[src/rtl/accelerator_pkg.sv]
// -----------------------------------------------------------------------------
// accelerator_pkg
// Datapath-wide constants shared by the accelerator blocks.
// -----------------------------------------------------------------------------
package accelerator_pkg;
    localparam int          ACC_DATA_WIDTH = 16;
    // Value driven onto an idle data bus.
    localparam logic [15:0] EMPTY_DATA     = 16'h0000;
endpackage

[src/rtl/buffer_arbiter_pkg.sv]
// -----------------------------------------------------------------------------
// buffer_arbiter_pkg
// One-hot arbiter state encoding, its bit indices, and the round-robin
// pointer advance helper.
// -----------------------------------------------------------------------------
package buffer_arbiter_pkg;
    localparam int ARB_B  = 0;
    localparam int HOLD_B = 1;

    typedef enum logic [1:0] {
        ST_ARB  = 2'b01,   // no owner
        ST_HOLD = 2'b10    // owner granted, tenure counting
    } buffer_arbiter_state_t;

    // Pointer that follows a grant to requester idx: (idx + 1) mod n.
    function automatic int next_ptr(input int idx, input int n);
        return (idx + 1 >= n) ? 0 : idx + 1;
    endfunction
endpackage

[src/rtl/single_port_ram_pkg.sv]
// -----------------------------------------------------------------------------
// single_port_ram_pkg
// Control-pin encodings of the single-port RAM buffer macro. The macro uses
// active-low chip select and output enable, and an active-high write request.
// -----------------------------------------------------------------------------
package single_port_ram_pkg;
    localparam logic CS_EN      = 1'b0;
    localparam logic CS_DIS     = 1'b1;
    localparam logic OE_EN      = 1'b0;
    localparam logic OE_DIS     = 1'b1;
    localparam logic WREQ_WRITE = 1'b1;
    localparam logic WREQ_DIS   = 1'b0;
endpackage

[src/rtl/buffer_arbiter_rr_picker.sv]
// -----------------------------------------------------------------------------
// rr_picker
// Combinational winner selection for buffer_arbiter.
//   request : per-requester request vector
//   pointer : round-robin start index (search ascends from here with wrap)
//   exclude : requesters removed from this arbitration
//   winner  : one-hot winner (zero when nothing is eligible)
//   valid   : a winner exists
// Build option BUFFER_ARB_FIXED_PRIO_EN: lowest requesting index always wins;
// pointer and exclude are ignored so the lowest index may win again.
// -----------------------------------------------------------------------------
module rr_picker #(
    parameter int NUM_REQ = 4,
    parameter int IDW     = $clog2(NUM_REQ)
) (
    input  logic [NUM_REQ-1:0] request,
    input  logic [IDW-1:0]     pointer,
    input  logic [NUM_REQ-1:0] exclude,
    output logic [NUM_REQ-1:0] winner,
    output logic               valid
);

`ifdef BUFFER_ARB_FIXED_PRIO_EN
    logic unused_rr;
    assign unused_rr = ^{pointer, exclude};

    always_comb begin
        winner = '0;
        valid  = 1'b0;
        for (int i = 0; i < NUM_REQ; i++) begin
            if (!valid && request[i]) begin
                winner[i] = 1'b1;
                valid     = 1'b1;
            end
        end
    end
`else
    logic [NUM_REQ-1:0] eligible;
    logic [IDW-1:0]     idx;

    assign eligible = request & ~exclude;

    // Walk NUM_REQ positions starting at pointer; first eligible one wins.
    always_comb begin
        winner = '0;
        valid  = 1'b0;
        idx    = '0;
        for (int k = 0; k < NUM_REQ; k++) begin
            idx = IDW'((int'(pointer) + k) % NUM_REQ);
            if (!valid && eligible[idx]) begin
                winner[idx] = 1'b1;
                valid       = 1'b1;
            end
        end
    end
`endif

endmodule

[src/rtl/buffer_arbiter.sv]
// -----------------------------------------------------------------------------
// buffer_arbiter
// Shares one single-port RAM buffer among NUM_REQ producers. One requester at
// a time owns the buffer for at most BURST_SIZE cycles; the owner's RAM pins
// are muxed onto the buffer and read data is broadcast to everyone.
//
// Ports:
//   clk, rstn            clock, asynchronous active-low reset
//   req_request          per-requester request
//   req_grant            registered one-hot grant
//   req_cs/oe/W_req      per-requester RAM controls
//   req_addr, req_W_data packed per-requester address / write data
//   req_R_data           buffer read data broadcast
//   buffer_*             RAM-side pins
//   busy, grant_id       ownership status (grant_id valid when busy)
//   dbg_state            current one-hot FSM state
//
// Handshake: a requester holds req_request high and may drive the RAM only
// while its req_grant is high; the grant follows a high request one edge
// later and drops on the edge after the request falls or the tenure expires.
//
// Build option BUFFER_ARB_FIXED_PRIO_EN: fixed-priority selection instead of
// round-robin (tenure limit unchanged).
// -----------------------------------------------------------------------------
module buffer_arbiter
    import buffer_arbiter_pkg::*;
    import single_port_ram_pkg::*;
    import accelerator_pkg::*;
#(
    parameter int NUM_REQ    = 4,
    parameter int DATA_WIDTH = 16,
    parameter int ADDR_WIDTH = 20,
    parameter int BURST_SIZE = 4
) (
    input  logic                             clk,
    input  logic                             rstn,
    input  logic [NUM_REQ-1:0]               req_request,
    output logic [NUM_REQ-1:0]               req_grant,
    input  logic [NUM_REQ-1:0]               req_cs,
    input  logic [NUM_REQ-1:0]               req_oe,
    input  logic [NUM_REQ-1:0]               req_W_req,
    input  logic [NUM_REQ*ADDR_WIDTH-1:0]    req_addr,
    input  logic [NUM_REQ*DATA_WIDTH-1:0]    req_W_data,
    output logic [DATA_WIDTH-1:0]            req_R_data,
    output logic                             buffer_cs,
    output logic                             buffer_oe,
    output logic                             buffer_W_req,
    output logic [ADDR_WIDTH-1:0]            buffer_addr,
    output logic [DATA_WIDTH-1:0]            buffer_W_data,
    input  logic [DATA_WIDTH-1:0]            buffer_R_data,
    output logic                             busy,
    output logic [$clog2(NUM_REQ)-1:0]       grant_id,
    output logic [1:0]                       dbg_state
);

    localparam int IDW  = $clog2(NUM_REQ);
    localparam int CNTW = $clog2(BURST_SIZE + 1);

    buffer_arbiter_state_t state_q;
    logic [NUM_REQ-1:0]    grant_q;
    logic [IDW-1:0]        grant_id_q;
    logic [IDW-1:0]        pointer_q;
    logic [CNTW-1:0]       tenure_q;

    logic                  owner_req;
    logic                  others_req;
    logic                  tenure_end;
    logic [NUM_REQ-1:0]    exclude;
    logic [NUM_REQ-1:0]    pick_winner;
    logic                  pick_valid;
    logic [IDW-1:0]        win_idx;

    assign owner_req  = |(req_request & grant_q);
    assign others_req = |(req_request & ~grant_q);
    assign tenure_end = !owner_req || (tenure_q == CNTW'(BURST_SIZE));
    // The current owner only competes again when nobody else is asking.
    assign exclude    = others_req ? grant_q : '0;

    rr_picker #(
        .NUM_REQ (NUM_REQ),
        .IDW     (IDW)
    ) u_picker (
        .request (req_request),
        .pointer (pointer_q),
        .exclude (exclude),
        .winner  (pick_winner),
        .valid   (pick_valid)
    );

    always_comb begin
        win_idx = '0;
        for (int i = 0; i < NUM_REQ; i++) begin
            if (pick_winner[i]) begin
                win_idx = IDW'(i);
            end
        end
    end

    always_ff @(posedge clk or negedge rstn) begin
        if (!rstn) begin
            state_q    <= ST_ARB;
            grant_q    <= '0;
            grant_id_q <= '0;
            pointer_q  <= '0;
            tenure_q   <= '0;
        end else begin
            case (state_q)
                ST_ARB: begin
                    if (pick_valid) begin
                        state_q    <= ST_HOLD;
                        grant_q    <= pick_winner;
                        grant_id_q <= win_idx;
                        pointer_q  <= IDW'(next_ptr(int'(win_idx), NUM_REQ));
                        tenure_q   <= CNTW'(1);
                    end
                end
                ST_HOLD: begin
                    if (!tenure_end) begin
                        tenure_q <= tenure_q + CNTW'(1);
                    end else if (pick_valid) begin
                        // Hand over in the same cycle: no dead cycle between owners.
                        grant_q    <= pick_winner;
                        grant_id_q <= win_idx;
                        pointer_q  <= IDW'(next_ptr(int'(win_idx), NUM_REQ));
                        tenure_q   <= CNTW'(1);
                    end else begin
                        state_q  <= ST_ARB;
                        grant_q  <= '0;
                        tenure_q <= '0;
                    end
                end
                default: begin
                    state_q  <= ST_ARB;
                    grant_q  <= '0;
                    tenure_q <= '0;
                end
            endcase
        end
    end

    assign req_grant  = grant_q;
    assign grant_id   = grant_id_q;
    assign busy       = state_q[HOLD_B];
    assign dbg_state  = state_q;
    assign req_R_data = buffer_R_data;

    // Only the registered owner's pins reach the RAM.
    always_comb begin
        buffer_cs     = CS_DIS;
        buffer_oe     = OE_DIS;
        buffer_W_req  = WREQ_DIS;
        buffer_addr   = '0;
        buffer_W_data = DATA_WIDTH'(EMPTY_DATA);
        if (busy) begin
            buffer_cs     = req_cs[grant_id_q];
            buffer_oe     = req_oe[grant_id_q];
            buffer_W_req  = req_W_req[grant_id_q];
            buffer_addr   = req_addr[grant_id_q*ADDR_WIDTH +: ADDR_WIDTH];
            buffer_W_data = req_W_data[grant_id_q*DATA_WIDTH +: DATA_WIDTH];
        end
    end

endmodule

[config.mk]
export PLATFORM = ihp-sg13g2
export DESIGN_NAME = buffer_arbiter
export DESIGN_NICKNAME = d
export VERILOG_FILES = /design/src/rtl/accelerator_pkg.sv /design/src/rtl/buffer_arbiter_pkg.sv /design/src/rtl/single_port_ram_pkg.sv /design/src/rtl/buffer_arbiter_rr_picker.sv /design/src/rtl/buffer_arbiter.sv
export SDC_FILE = /design/constraint.sdc
export NUM_CORES = 1
export LEC_CHECK = 0
export BUFFER_PORTS_ARGS = -buffer_cell sg13g2_buf_2
export CORE_ASPECT_RATIO = 0.75
export CORE_MARGIN = 25
export CORE_UTILIZATION = 40
export DETAILED_ROUTE_END_ITERATION = 8
export GPL_TIMING_DRIVEN = 0
export HOLD_SLACK_MARGIN = 0.05
export PLACE_DENSITY_LB_ADDON = 0.25
export SLEW_MARGIN = 20
export SYNTH_ARGS = -nofsm -noshare
export SYNTH_HDL_FRONTEND = slang
export SYNTH_SLANG_ARGS = --single-unit
[constraint.sdc]
create_clock -name clk -period 1.7 [get_ports clk]
set_input_delay 0.17 -clock clk [delete_from_list [all_inputs] [get_ports clk]]
set_output_delay 0.17 -clock clk [all_outputs]
set_load 0.05 [all_outputs]
# After elaboration in Yosys (flattened, before gate mapping)
# Index checks and enable logic that the tools add are counted.
# totals
wordCells	113
register_bits	13
in_bits	178
output_inout_bits	64
# op_classes
n_reduce_logical	18
muxes	58
n_mul	1
add_sub_neg	5
magnitude_cmp	10
bitwise	8
shifts	2
eq_ne	6
# ops
operator	count
80-bit by 8-bit variable part select with 20-bit output	1
64-bit by 7-bit variable part select with 16-bit output	1
4-bit 2-to-1 mux	8
1-bit 2-to-1 mux	20
2-bit 2-to-1 mux	10
20-bit 2-to-1 mux	1
16-bit 2-to-1 mux	1
2-bit by 3-bit < comparator with 1-bit output, second input constant	5
1-bit binary-select mux with 2-bit select	7
4-bit AND	3
4-bit OR	3
2-bit one-hot mux with 2 select lines	3
1-bit demux with 2-bit select	4
2-bit by 1-bit greater-or-equal comparator with 1-bit output, second input constant	4
4-bit NOT	2
4-bit one-hot mux with 2 select lines	1
4-bit OR reduction	2
1-bit logical AND	7
3-bit 2-to-1 mux	2
2-bit inequality test, second input constant	3
3-bit one-hot mux with 2 select lines	1
2-bit by 3-bit multiplier with 5-bit output, second input constant	1
2-bit adder, second input constant	2
1-bit logical NOT	4
11 further kinds	12

# Longest topological paths before layout
# Gate-level depths: netlist of run 1.
# logic_depth
word_depth	27
mapped_depth	7
mapped_depth_nobuf	6

# By module
# A second synthesis of run 1 with hierarchy kept.
# hier_totals
hier_cells	218
hier_area_um2	3666.7
# by_module_without_submodules
module	cells_each	area_each_um2	n_inst
buffer_arbiter	194	3434.4	1
rr_picker	24	232.2	1

# Worst setup path before layout of run 1
# Ideal clock, no wire load.
# synth_timing
kind	flip-flop to output port
start	register grant_id_q[0] (netlist: grant_id[0])
end	output port buffer_cs
path_slack_ps	192
path_buffers	2
required_time_ps	1530
stages_incl_launch_ff	5
arrival_ps	1338
path_cell_list	dfrbpq_1 > buf_1 > buf_1 > mux4_1 > nand2b_1
# synth_via
elab_chain_len	3
# synth_rtl
item	line	source
start, declared	buffer_arbiter.sv:61	logic [IDW-1:0] grant_id_q;
start signal, assigned	buffer_arbiter.sv:112	grant_id_q <= win_idx;
start signal, assigned	buffer_arbiter.sv:123	grant_id_q <= win_idx;
1-bit binary-select mux with 2-bit select	buffer_arbiter.sv:155	buffer_cs = req_cs[grant_id_q];
1-bit 2-to-1 mux (not written as such)	buffer_arbiter.sv:155	
1-bit 2-to-1 mux	buffer_arbiter.sv:154	if (busy) begin
end, declared	buffer_arbiter.sv:45	output logic buffer_cs,
# Every way passes these cells. The select of a mux whose other input is x is not followed.

# Final worst setup path of run 1
# layout_timing
start	register grant_q[0] (netlist: req_grant[0])
end	register grant_q[3] (netlist: req_grant[3])
# layout_via
elab_chain_len	21
elab_cells_between_ends	42
classes_between	eq/ne (2); mux (21); bitwise (8); reduce/logical (11)
# layout_rtl
item	line	source
start, declared	buffer_arbiter.sv:60	logic [NUM_REQ-1:0] grant_q;
start signal, assigned	buffer_arbiter.sv:111	grant_q <= pick_winner;
start signal, assigned	buffer_arbiter.sv:122	grant_q <= pick_winner;
4-bit NOT	buffer_arbiter.sv:74	assign others_req = |(req_request & ~grant_q);
4-bit AND	buffer_arbiter.sv:74	
4-bit OR reduction	buffer_arbiter.sv:74	
4-bit 2-to-1 mux	buffer_arbiter.sv:77	assign exclude = others_req ? grant_q : '0;
4-bit NOT	buffer_arbiter_rr_picker.sv:41	assign eligible = request & ~exclude;
4-bit AND	buffer_arbiter_rr_picker.sv:41	
1-bit binary-select mux with 2-bit select	buffer_arbiter_rr_picker.sv:50	if (!valid && eligible[idx]) begin
1-bit 2-to-1 mux (not written as such)	buffer_arbiter_rr_picker.sv:50	
[... 5 more ...]	n/a	
1-bit logical AND	buffer_arbiter_rr_picker.sv:50	
1-bit 2-to-1 mux	buffer_arbiter_rr_picker.sv:50	
1-bit logical NOT	buffer_arbiter_rr_picker.sv:50	
1-bit logical AND	buffer_arbiter_rr_picker.sv:50	
4-bit 2-to-1 mux / 1-bit 2-to-1 mux (equally long branches)	buffer_arbiter_rr_picker.sv:50	
4-bit 2-to-1 mux	buffer_arbiter.sv:120	end else if (pick_valid) begin
4-bit 2-to-1 mux	buffer_arbiter.sv:118	if (!tenure_end) begin
4-bit one-hot mux with 2 select lines	buffer_arbiter.sv:107	case (state_q)
# Several ways; a longest one is shown, not always the timed one. The select of a mux whose other input is x is not followed.
# A chain may end at the register's enable or synchronous reset.

==> results of run 1 <==
-- cell type report --
class	count	area (um2)	area share
buffer	36	317.5	0.05120
clock buffer	3	43.55	0.007022
clock inverter	1	5.443	0.0008777
inverter	10	54.43	0.008777
multi-input combinational	182	2934	0.4731
sequential	13	636.9	0.1027
timing repair buffer	247	2210	0.3563
-- cells in the mapped netlist, drive strengths merged (5+ instances only) --
cell type / count / area, um2
mux4: 39 / 1486
a22oi: 7 / 75.94
nand2b: 12 / 108.9
dfrbpq: 13 / 636.9
nor2b: 7 / 78.02
o21ai: 16 / 145.2
nor2: 7 / 50.80
a221oi: 7 / 101.6
nand2: 6 / 43.55
and2: 41 / 372.0
inv: 10 / 54.43
a21oi: 5 / 45.36
nor3: 6 / 61.69
a21o: 9 / 114.3
buf: 36 / 317.5
-- cells by family (layout without fill, tap and decap cells) --
family	Yosys count	after routing	share of synthesized area
xor+xnor	2	2	0.007364
flops	13	13	0.1615
compound gates	44	44	0.1224
mux	42	42	0.3907
simple gates	94	94	0.2237
buf+inv	46	297	0.09435
-- metal layers --
metal   track usage  up-vias
Metal1            -     1442
Metal2       0.2169     1287
Metal3       0.1715       59
Metal4     0.001875        0
Metal5            0        -
-- worst min-delay path, delay by kind of cell --
kind	cells	cell delay, ns
AOI/OAI and AO/OA	3	0.17
buffers and inverters	1	0.05
and+or+nand+nor	1	0.08
-- registers in the layout (all words and copies together) (netlist names) --
signal and flops:
grant_id 2, pointer_q 2, dbg_state 2, tenure_q 3, req_grant 4
-- metrics by stage --
| step | worst slack, ns | total power [mW] | std cells | setup TNS, ns |
|---|---|---|---|---|
| after floorplan | 0.1921 | 3.685 | 241 | 0 |
| after global placement | 0.1615 | 4.578 | 465 | 0 |
| after detailed placement | 0.05206 | 4.680 | 483 | 0 |
| after CTS | 0.005753 | 4.827 | 487 | 0 |
| after global routing | -0.01390 | 5.091 | 492 | -0.01390 |
| final | 0.1451 | 4.836 | 492 | 0 |
-- final timing paths --
check,from,depth (start not counted),end
max in group asynchronous,rstn,2,grant_id[0]
min in group asynchronous,rstn,2,req_grant[1]
min,req_request[3],5,req_grant[0]
min reg2reg,tenure_q[2],2,tenure_q[2]
max reg2reg,req_grant[0],8,req_grant[3]
max,req_grant[0],8,req_grant[3]
-- power groups by stage --
stage / clock network (mW) / registers, mW / logic, mW
CTS: 0.139 / 0.694 / 3.99
finish: 0.134 / 0.694 / 4.01
detailed placement: 0 / 0.700 / 3.98
global route: 0.149 / 0.709 / 4.23
global placement: 0 / 0.692 / 3.89
floorplan: 0 / 0.797 / 2.89
-- timing repair --
| action | 4_1_cts | 5_1_grt |
|---|---|---|
| setup endpoints to repair | 12 | 15 |
| resized for setup | 3 | 2 |
| endpoints found under the hold margin | 0 | 0 |
| pin swaps | 0 | 3 |
| setup buffers | 0 | 5 |
-- cell usage in the layout, fill, tap and decap left out, types with 4 or more instances in the layout --
master	synthesis	layout
a221oi_1	7	7
a22oi_1	7	7
mux4_1	39	39
buf_4	1	4
nor2_1	7	7
and2_1	41	41
a21o_1	9	9
nor2b_2	4	4
o21ai_1	16	16
a21oi_1	5	5
buf_1	32	49
nor3_1	5	5
dfrbpq_1	13	13
inv_1	10	11
nand2_1	6	6
nand2b_1	12	12
nor4_1	4	4
buf_2	0	230
==> impl_metrics.yaml, run 1 <==
power:
  p_leak_nw: 249.4
  seq_power_share: 0.143
  max-vdd-ir-drop_mv: 12.97
  power_frac_clock: 0.028
  internal_power_mw: 2.511
  p_sw_mw: 2.324
  power_density_mw_per_mm2: 779.8
  combPwrFrac: 0.829
  switching_share: 0.4806
clock_tree:
  cts_sinks: 13
  clk_pin_slew_ns: 0.05
  ctsHoldBuffers: 0
  cts_tree: "built"
  cts_buffers: 3
  h-tree-depth: 1
  worstSkewPairLatency_ns: 0.18
  clk_path_buf_depth: 2
  clock-root-buffer: "buf_4"
timing:
  drv_fanout: 0
  worstMarginPinSlew_ns: 0.2998
  timing.hold.ws_ns: 0.3225
  finClkSkew_ns: 0.005227
  final_max_slew_viol_count: 0
  setup_viol: 0
  fin_crit_ns: 1.555
  hold_viol: 0
  fmax_ghz: 0.6431
  rsz0062_at_grt: "yes"
  final.period_utilization: 0.9146
  maxSlewHeadroom: 0.8804
cells_and_area:
  drive_gt1_frac: 0.4939
  final_util: 0.6555
  area_growth_pct: 57.29
  nNetsFinal: 671
  n_antenna_cell: 0
  stdcell_area_mm2: 0.006202
  n_fill_cell: 511
global_route:
  grt.total_usage: 0.09641
  grt_pass1_vias: 2860
  grt_pass1_wl_um: 23130
  grt_remaining_overflow: 0
  antenna_found_initial: 0
  grt_max_degree: 9
place:
  portBuffers: 224
  hpwl_um: 15840
  gp_congestion: 0.6744
  place_area_mm2: 0.006105
route:
  dr_wl_metal3_um: 8657
  top_layer_used: "Metal4"
  drc_errors: 0
  wl_metal2_um: 8425
  wl_um: 17430
  wl_per_cell_um: 35.42
  ant_nets: 0
  first_pass_iters: 4
  vias: 2788
  initialDrtViolationCount: 233
  vias_per_cell: 5.667
  wl_metal4_um: 344
critical_path:
  crit_family: "simple AND/OR/NAND/NOR gates"
  cp-end-kind: "flip-flop"
  slowest_stage: "a22oi_1"
  start_kind: "flip-flop"
  critPathBufInv: 2
  cp.arrival_ns: 1.62
  rrSetupSlack_ns: 0.15
  path_cells: "buf_8 -> buf_1 -> nor2b_2 -> o21ai_1 -> a22oi_1 -> and3_2 -> or2_1 -> mux2_1"
  critical_path_class: "reg -> reg"
  required_ns: 1.76
  critical_path.max_fanout: 8
  slowest_delay_ns: 0.26
die:
  die_area_mm2: 0.02239
  dieHeight_um: 136.0
  fp.dieW_um: 164.6
  rows: 22
  core_area_mm2: 0.009460
  nWellTaps: 0
  initial_core_util: 0.4168
  top_level_ports: 242
synth:
  ys_types: 28
  syn-cell-area_mm2: 0.003943
  ys.flop_type: "dfrbpq_1"
  avgSynthCellArea_um2: 16.36
  synth_cells: 241
  ys_seq_elements: 13
  ys_seq_area_frac: 0.1615
  yosys_warnings: 1
  synthesis.nets: 419
hold_path:
  hold_path_class: "in -> reg"
job:
  maxCapViolCount: 0
status:
  status: "complete, no violations"
Power figures use the tool's default switching activity.
==> run 2, diff against run 1 <==
==> constraint.sdc (replaced) <==
create_clock -name clk -period 1.7 [get_ports clk]
set_input_delay 0.085 -clock clk [delete_from_list [all_inputs] [get_ports clk]]
set_output_delay 0.085 -clock clk [all_outputs]
set_load 0.05 [all_outputs]
==> impl_metrics.yaml, run 2 (synthesis gave the netlist of run 1 again) <==
route:
  top_layer_used: "Metal5"
  vias_per_cell: 5.665
  ant_nets: 0
  wl_per_cell_um: 35.44
  dr_wl_metal3_um: 8590
  drc_errors: 0
  wl_um: 17440
  vias: 2787
  wl_metal4_um: 308
  initialDrtViolationCount: 238
  wl_metal2_um: 8470
  first_pass_iters: 4
cells_and_area:
  layout_common_cells: "buf_2, buf_1, and2_1"
  final_common_cell: "buf_2"
  n_fill_cell: 511
  n_antenna_cell: 0
  nNetsFinal: 671
  ff_latch_area_um2: 636.9
  layout.cells.non_filler: 492
  multi_input_area_mm2: 0.002934
  area_growth_pct: 57.20
  drive_gt1_frac: 0.4898
  largest_reg_flops: 4
die:
  rows: 22
  initial_core_util: 0.4168
  die_area_mm2: 0.02239
  dieHeight_um: 136.0
  fp.dieW_um: 164.6
  top_level_ports: 242
  core_area_mm2: 0.009460
  nWellTaps: 0
critical_path:
  start_kind: "flip-flop"
  cp.arrival_ns: 1.51
  slowest_stage: "buf_1"
  cp-startpoint: "grant_id[0]"
  rrSetupSlack_ns: 0.14
  critical_path.max_fanout: 8
  cp-end-kind: "output pin"
  critical_path_class: "reg -> out"
  path_cells: "buf_1 -> buf_1 -> buf_1 -> mux4_1 -> and2_1 -> buf_2"
  required_ns: 1.62
  timing.rr.start: "req_grant[0]"
  cp_common_cell: "buf_1"
  slowest_delay_ns: 0.35
timing:
  setup_ws_ns: 0.1072
  final_max_slew_viol_count: 0
  final.period_utilization: 0.9369
  finClkSkew_ns: 0.005510
  maxSlewHeadroom: 0.8467
  rsz0062_at_grt: "yes"
  fin_crit_ns: 1.593
  drv_fanout: 0
  worstMarginPinSlew_ns: 0.3844
  setup_viol: 0
  hold_viol: 0
  fmax_ghz: 0.6278
place:
  post-place-cells: 483
  gp_congestion: 0.6744
  portBuffers: 224
  pre_cts_ws_ns: 0.05206
  hpwl_um: 15840
global_route:
  antenna_found_initial: 0
  grt_pass1_vias: 2859
  grt.total_usage: 0.09645
  grt_remaining_overflow: 0
  grt_max_degree: 9
  grt_pass1_wl_um: 23130
clock_tree:
  cts_sinks: 13
  worstSkewPairLatency_ns: 0.18
  cts_buffers: 3
  ctsHoldBuffers: 0
  clk_path_buf_depth: 2
  cts_tree: "built"
  clk_pin_slew_ns: 0.05
  clock-root-buffer: "buf_4"
  h-tree-depth: 1
hold_path:
  worstHoldStart: "req_request[3]"
  hold_path_class: "in -> reg"
job:
  maxCapViolCount: 0
power:
  max-vdd-ir-drop_mv: 12.99
  p_leak_nw: 249.6
  power_density_mw_per_mm2: 779.6
status:
  status: "complete, no violations"
[run 2: cell types whose count changed in the layout (fill, tap and decap cells not counted)]
cell | before | now
buf_2 | 230 | 228
buf_1 | 49 | 51
[run 2: worst max-delay path, delay by kind of cell, from the launching register on]
kind / cells / cell delay (ns)
flip-flops: 1 / 0.19
multiplexers: 1 / 0.31
AND/OR/NAND/NOR: 1 / 0.08
buffers and inverters: 4 / 0.74
[run 2: path summary, 6_finish.rpt]
| check | to | cells past startpoint |
|---|---|---|
| max | buffer_W_data[14] | 6 |
| min | req_grant[0] | 5 |
| max reg2reg | req_grant[3] | 8 |
| min reg2reg | tenure_q[2] | 2 |
| max in group asynchronous | grant_id[0] | 2 |
| min in group asynchronous | req_grant[1] | 2 |
[run 2: metal layers]
layer	vias up	track usage
Metal3	70	0.1713
Metal1	1442	-
Metal4	4	0.001875
Metal5	-	0
Metal2	1271	0.2173
[run 2: timing repair]
action                                  in CTS  in global routing
endpoints found under the setup margin       0                 22
setup buffers                                0                  5
hold endpoints to repair                     0                  0
gates resized for setup                      0                  3
[run 2: cell type report]
cell class | instances | share of cell area
inverter | 10 | 0.008782
sequential | 13 | 0.1028
timing repair buffer | 247 | 0.3560
multi-input combinational | 182 | 0.4734
clock buffer | 3 | 0.007026
buffer | 36 | 0.05123
clock inverter | 1 | 0.0008782
[run 2: per-stage QoR]
step | utilization | total power [mW] | instance area, um2 | setup TNS (ns) | hold slack [ns]
after CTS | 0.6506 | 4.825 | 6154 | 0 | 0.2349
final | 0.6552 | 4.832 | 6198 | 0 | 0.2412
after global placement | 0.6316 | 4.578 | 5975 | 0 | 0.3059
after floorplan | - | 3.685 | 3943 | 0 | 0.1820
after global routing | 0.6552 | 5.092 | 6198 | -0.01390 | 0.2611
after detailed placement | 0.6454 | 4.680 | 6105 | 0 | 0.3288
[run 2: report_power, final]
| group | switching, mW | internal [mW] |
|---|---|---|
| sequential | 0.0855 | 0.608 |
| clock | 0.0681 | 0.0670 |
| combinational | 2.17 | 1.84 |
==> run 3, diff against run 2 <==
Settings changed: BUFFER_PORTS_ARGS -buffer_cell sg13g2_buf_2 to -buffer_cell sg13g2_buf_4, CORE_ASPECT_RATIO 0.75 to 1.2.
==> impl_metrics.yaml, run 3 (synthesis gave the netlist of run 1 again) <==
timing:
  setup_viol: 0
  finClkSkew_ns: 0.002157
  hold_viol: 0
  worstMarginPinSlew_ns: 0.3954
  drv_fanout: 0
  rsz0062_at_grt: "no"
  tns_ns: 0
  timing.hold.ws_ns: 0.2387
  maxSlewHeadroom: 0.8423
  fin_crit_ns: 1.585
  fmax_ghz: 0.6308
  final_max_slew_viol_count: 0
  final.period_utilization: 0.9325
job:
  maxCapViolCount: 0
place:
  hpwl_um: 17850
  gp_congestion: 0.6975
  portBuffers: 224
  post-place-cells: 483
critical_path:
  required_ns: 1.62
  cp-end-kind: "output pin"
  critical_path_class: "reg -> out"
  start_kind: "flip-flop"
  critical_path.max_fanout: 8
  cp.arrival_ns: 1.50
die:
  top_level_ports: 242
  dieHeight_um: 158.8
  core_area_mm2: 0.009500
  nWellTaps: 0
  rows: 28
  initial_core_util: 0.4150
  die_area_mm2: 0.02233
  fp.dieW_um: 140.6
route:
  vias: 2881
  wl_um: 19250
  wl_per_cell_um: 39.45
  first_pass_iters: 4
  wl_metal2_um: 10250
  wl_metal4_um: 605
  vias_per_cell: 5.904
  initialDrtViolationCount: 244
  dr_wl_metal3_um: 8262
  drc_errors: 0
  ant_nets: 0
power:
  internal_power_mw: 2.826
  combPwrFrac: 0.841
  p_leak_nw: 214.0
  max-vdd-ir-drop_mv: 11.14
  seq_power_share: 0.134
  power_density_mw_per_mm2: 705.2
  power_mw: 5.207
  switching_share: 0.4572
  p_sw_mw: 2.381
  power_frac_clock: 0.025
cells_and_area:
  nNetsFinal: 667
  n_antenna_cell: 0
  final_common_cell: "buf_4"
  largest_reg_flops: 4
  drive_gt1_frac: 0.4877
  area_growth_pct: 87.30
  layout.cells.non_filler: 488
  layout_common_cells: "buf_4, buf_1, and2_1"
global_route:
  grt.total_usage: 0.1140
  grt_max_degree: 9
  antenna_found_initial: 0
  grt_pass1_vias: 2861
  grt_remaining_overflow: 0
  grt_pass1_wl_um: 26690
clock_tree:
  clk_path_buf_depth: 2
  worstSkewPairLatency_ns: 0.17
  clk_pin_slew_ns: 0.05
  cts_tree: "built"
  clock-root-buffer: "buf_4"
  cts_buffers: 3
  h-tree-depth: 1
  ctsHoldBuffers: 0
  cts_sinks: 13
hold_path:
  hold_path_class: "in -> reg"
status:
  status: "complete, no violations"
[run 3: worst paths after layout]
kind                                start               to  slack [ns]  depth (start not counted)
max                           grant_id[0]  buffer_addr[10]        0.11                          6
max reg2reg                  req_grant[1]     pointer_q[0]        0.13                          8
min                        req_request[3]     req_grant[0]        0.24                          5
max in group asynchronous            rstn     pointer_q[0]        1.34                          2
min in group asynchronous            rstn      tenure_q[0]        0.25                          2
min reg2reg                   tenure_q[2]      tenure_q[2]        0.34                          2
[run 3: cell type report]
cell class | instances | area [um2]
plain buffers | 36 | 317.5
clock buffers | 3 | 43.55
clock inverters | 1 | 5.443
fillers | 416 | 2116
inverters | 10 | 54.43
multi-input cells | 182 | 2934
flip-flops and latches | 13 | 636.9
repair buffers | 243 | 3393
[run 3: timing repair]
item,4_1_cts,5_1_grt
setup buffers,0,1
endpoints found under the setup margin,0,6
resized for setup,0,1
[run 3: critical path, stage by stage (launching register included)]
cell,delay (ns)
dfrbpq_1,0.19
buf_1,0.09
buf_1,0.16
buf_1,0.36
mux4_1,0.32
and2_1,0.09
buf_4,0.11
[run 3: metal layers]
layer,vias to the layer above,GRT usage,share of wire
Metal5,-,0.002588,0.0069
Metal4,6,0.001624,0.031
Metal3,113,0.1668,0.43
Metal2,1318,0.2986,0.53
Metal1,1444,-,-
[run 3: metrics by stage]
stage | instance area, um2 | setup slack (ns) | utilization
6_report | 7385 | 0.1148 | 0.7773
5_1_grt | 7385 | 0.009034 | 0.7773
4_1_cts | 7374 | 0.07551 | 0.7762
3_5_place_dp | 7325 | 0.1166 | 0.7710
3_3_place_gp | 7194 | 0.2613 | 0.7573
2_1_floorplan | 3943 | 0.2771 | -
[run 3: power groups by stage]
stage / registers [mW] / logic, mW / clock network (mW)
floorplan: 0.797 / 2.89 / 0
global placement: 0.696 / 4.23 / 0
detailed placement: 0.702 / 4.36 / 0
CTS: 0.696 / 4.37 / 0.135
global route: 0.710 / 4.60 / 0.150
finish: 0.696 / 4.38 / 0.132
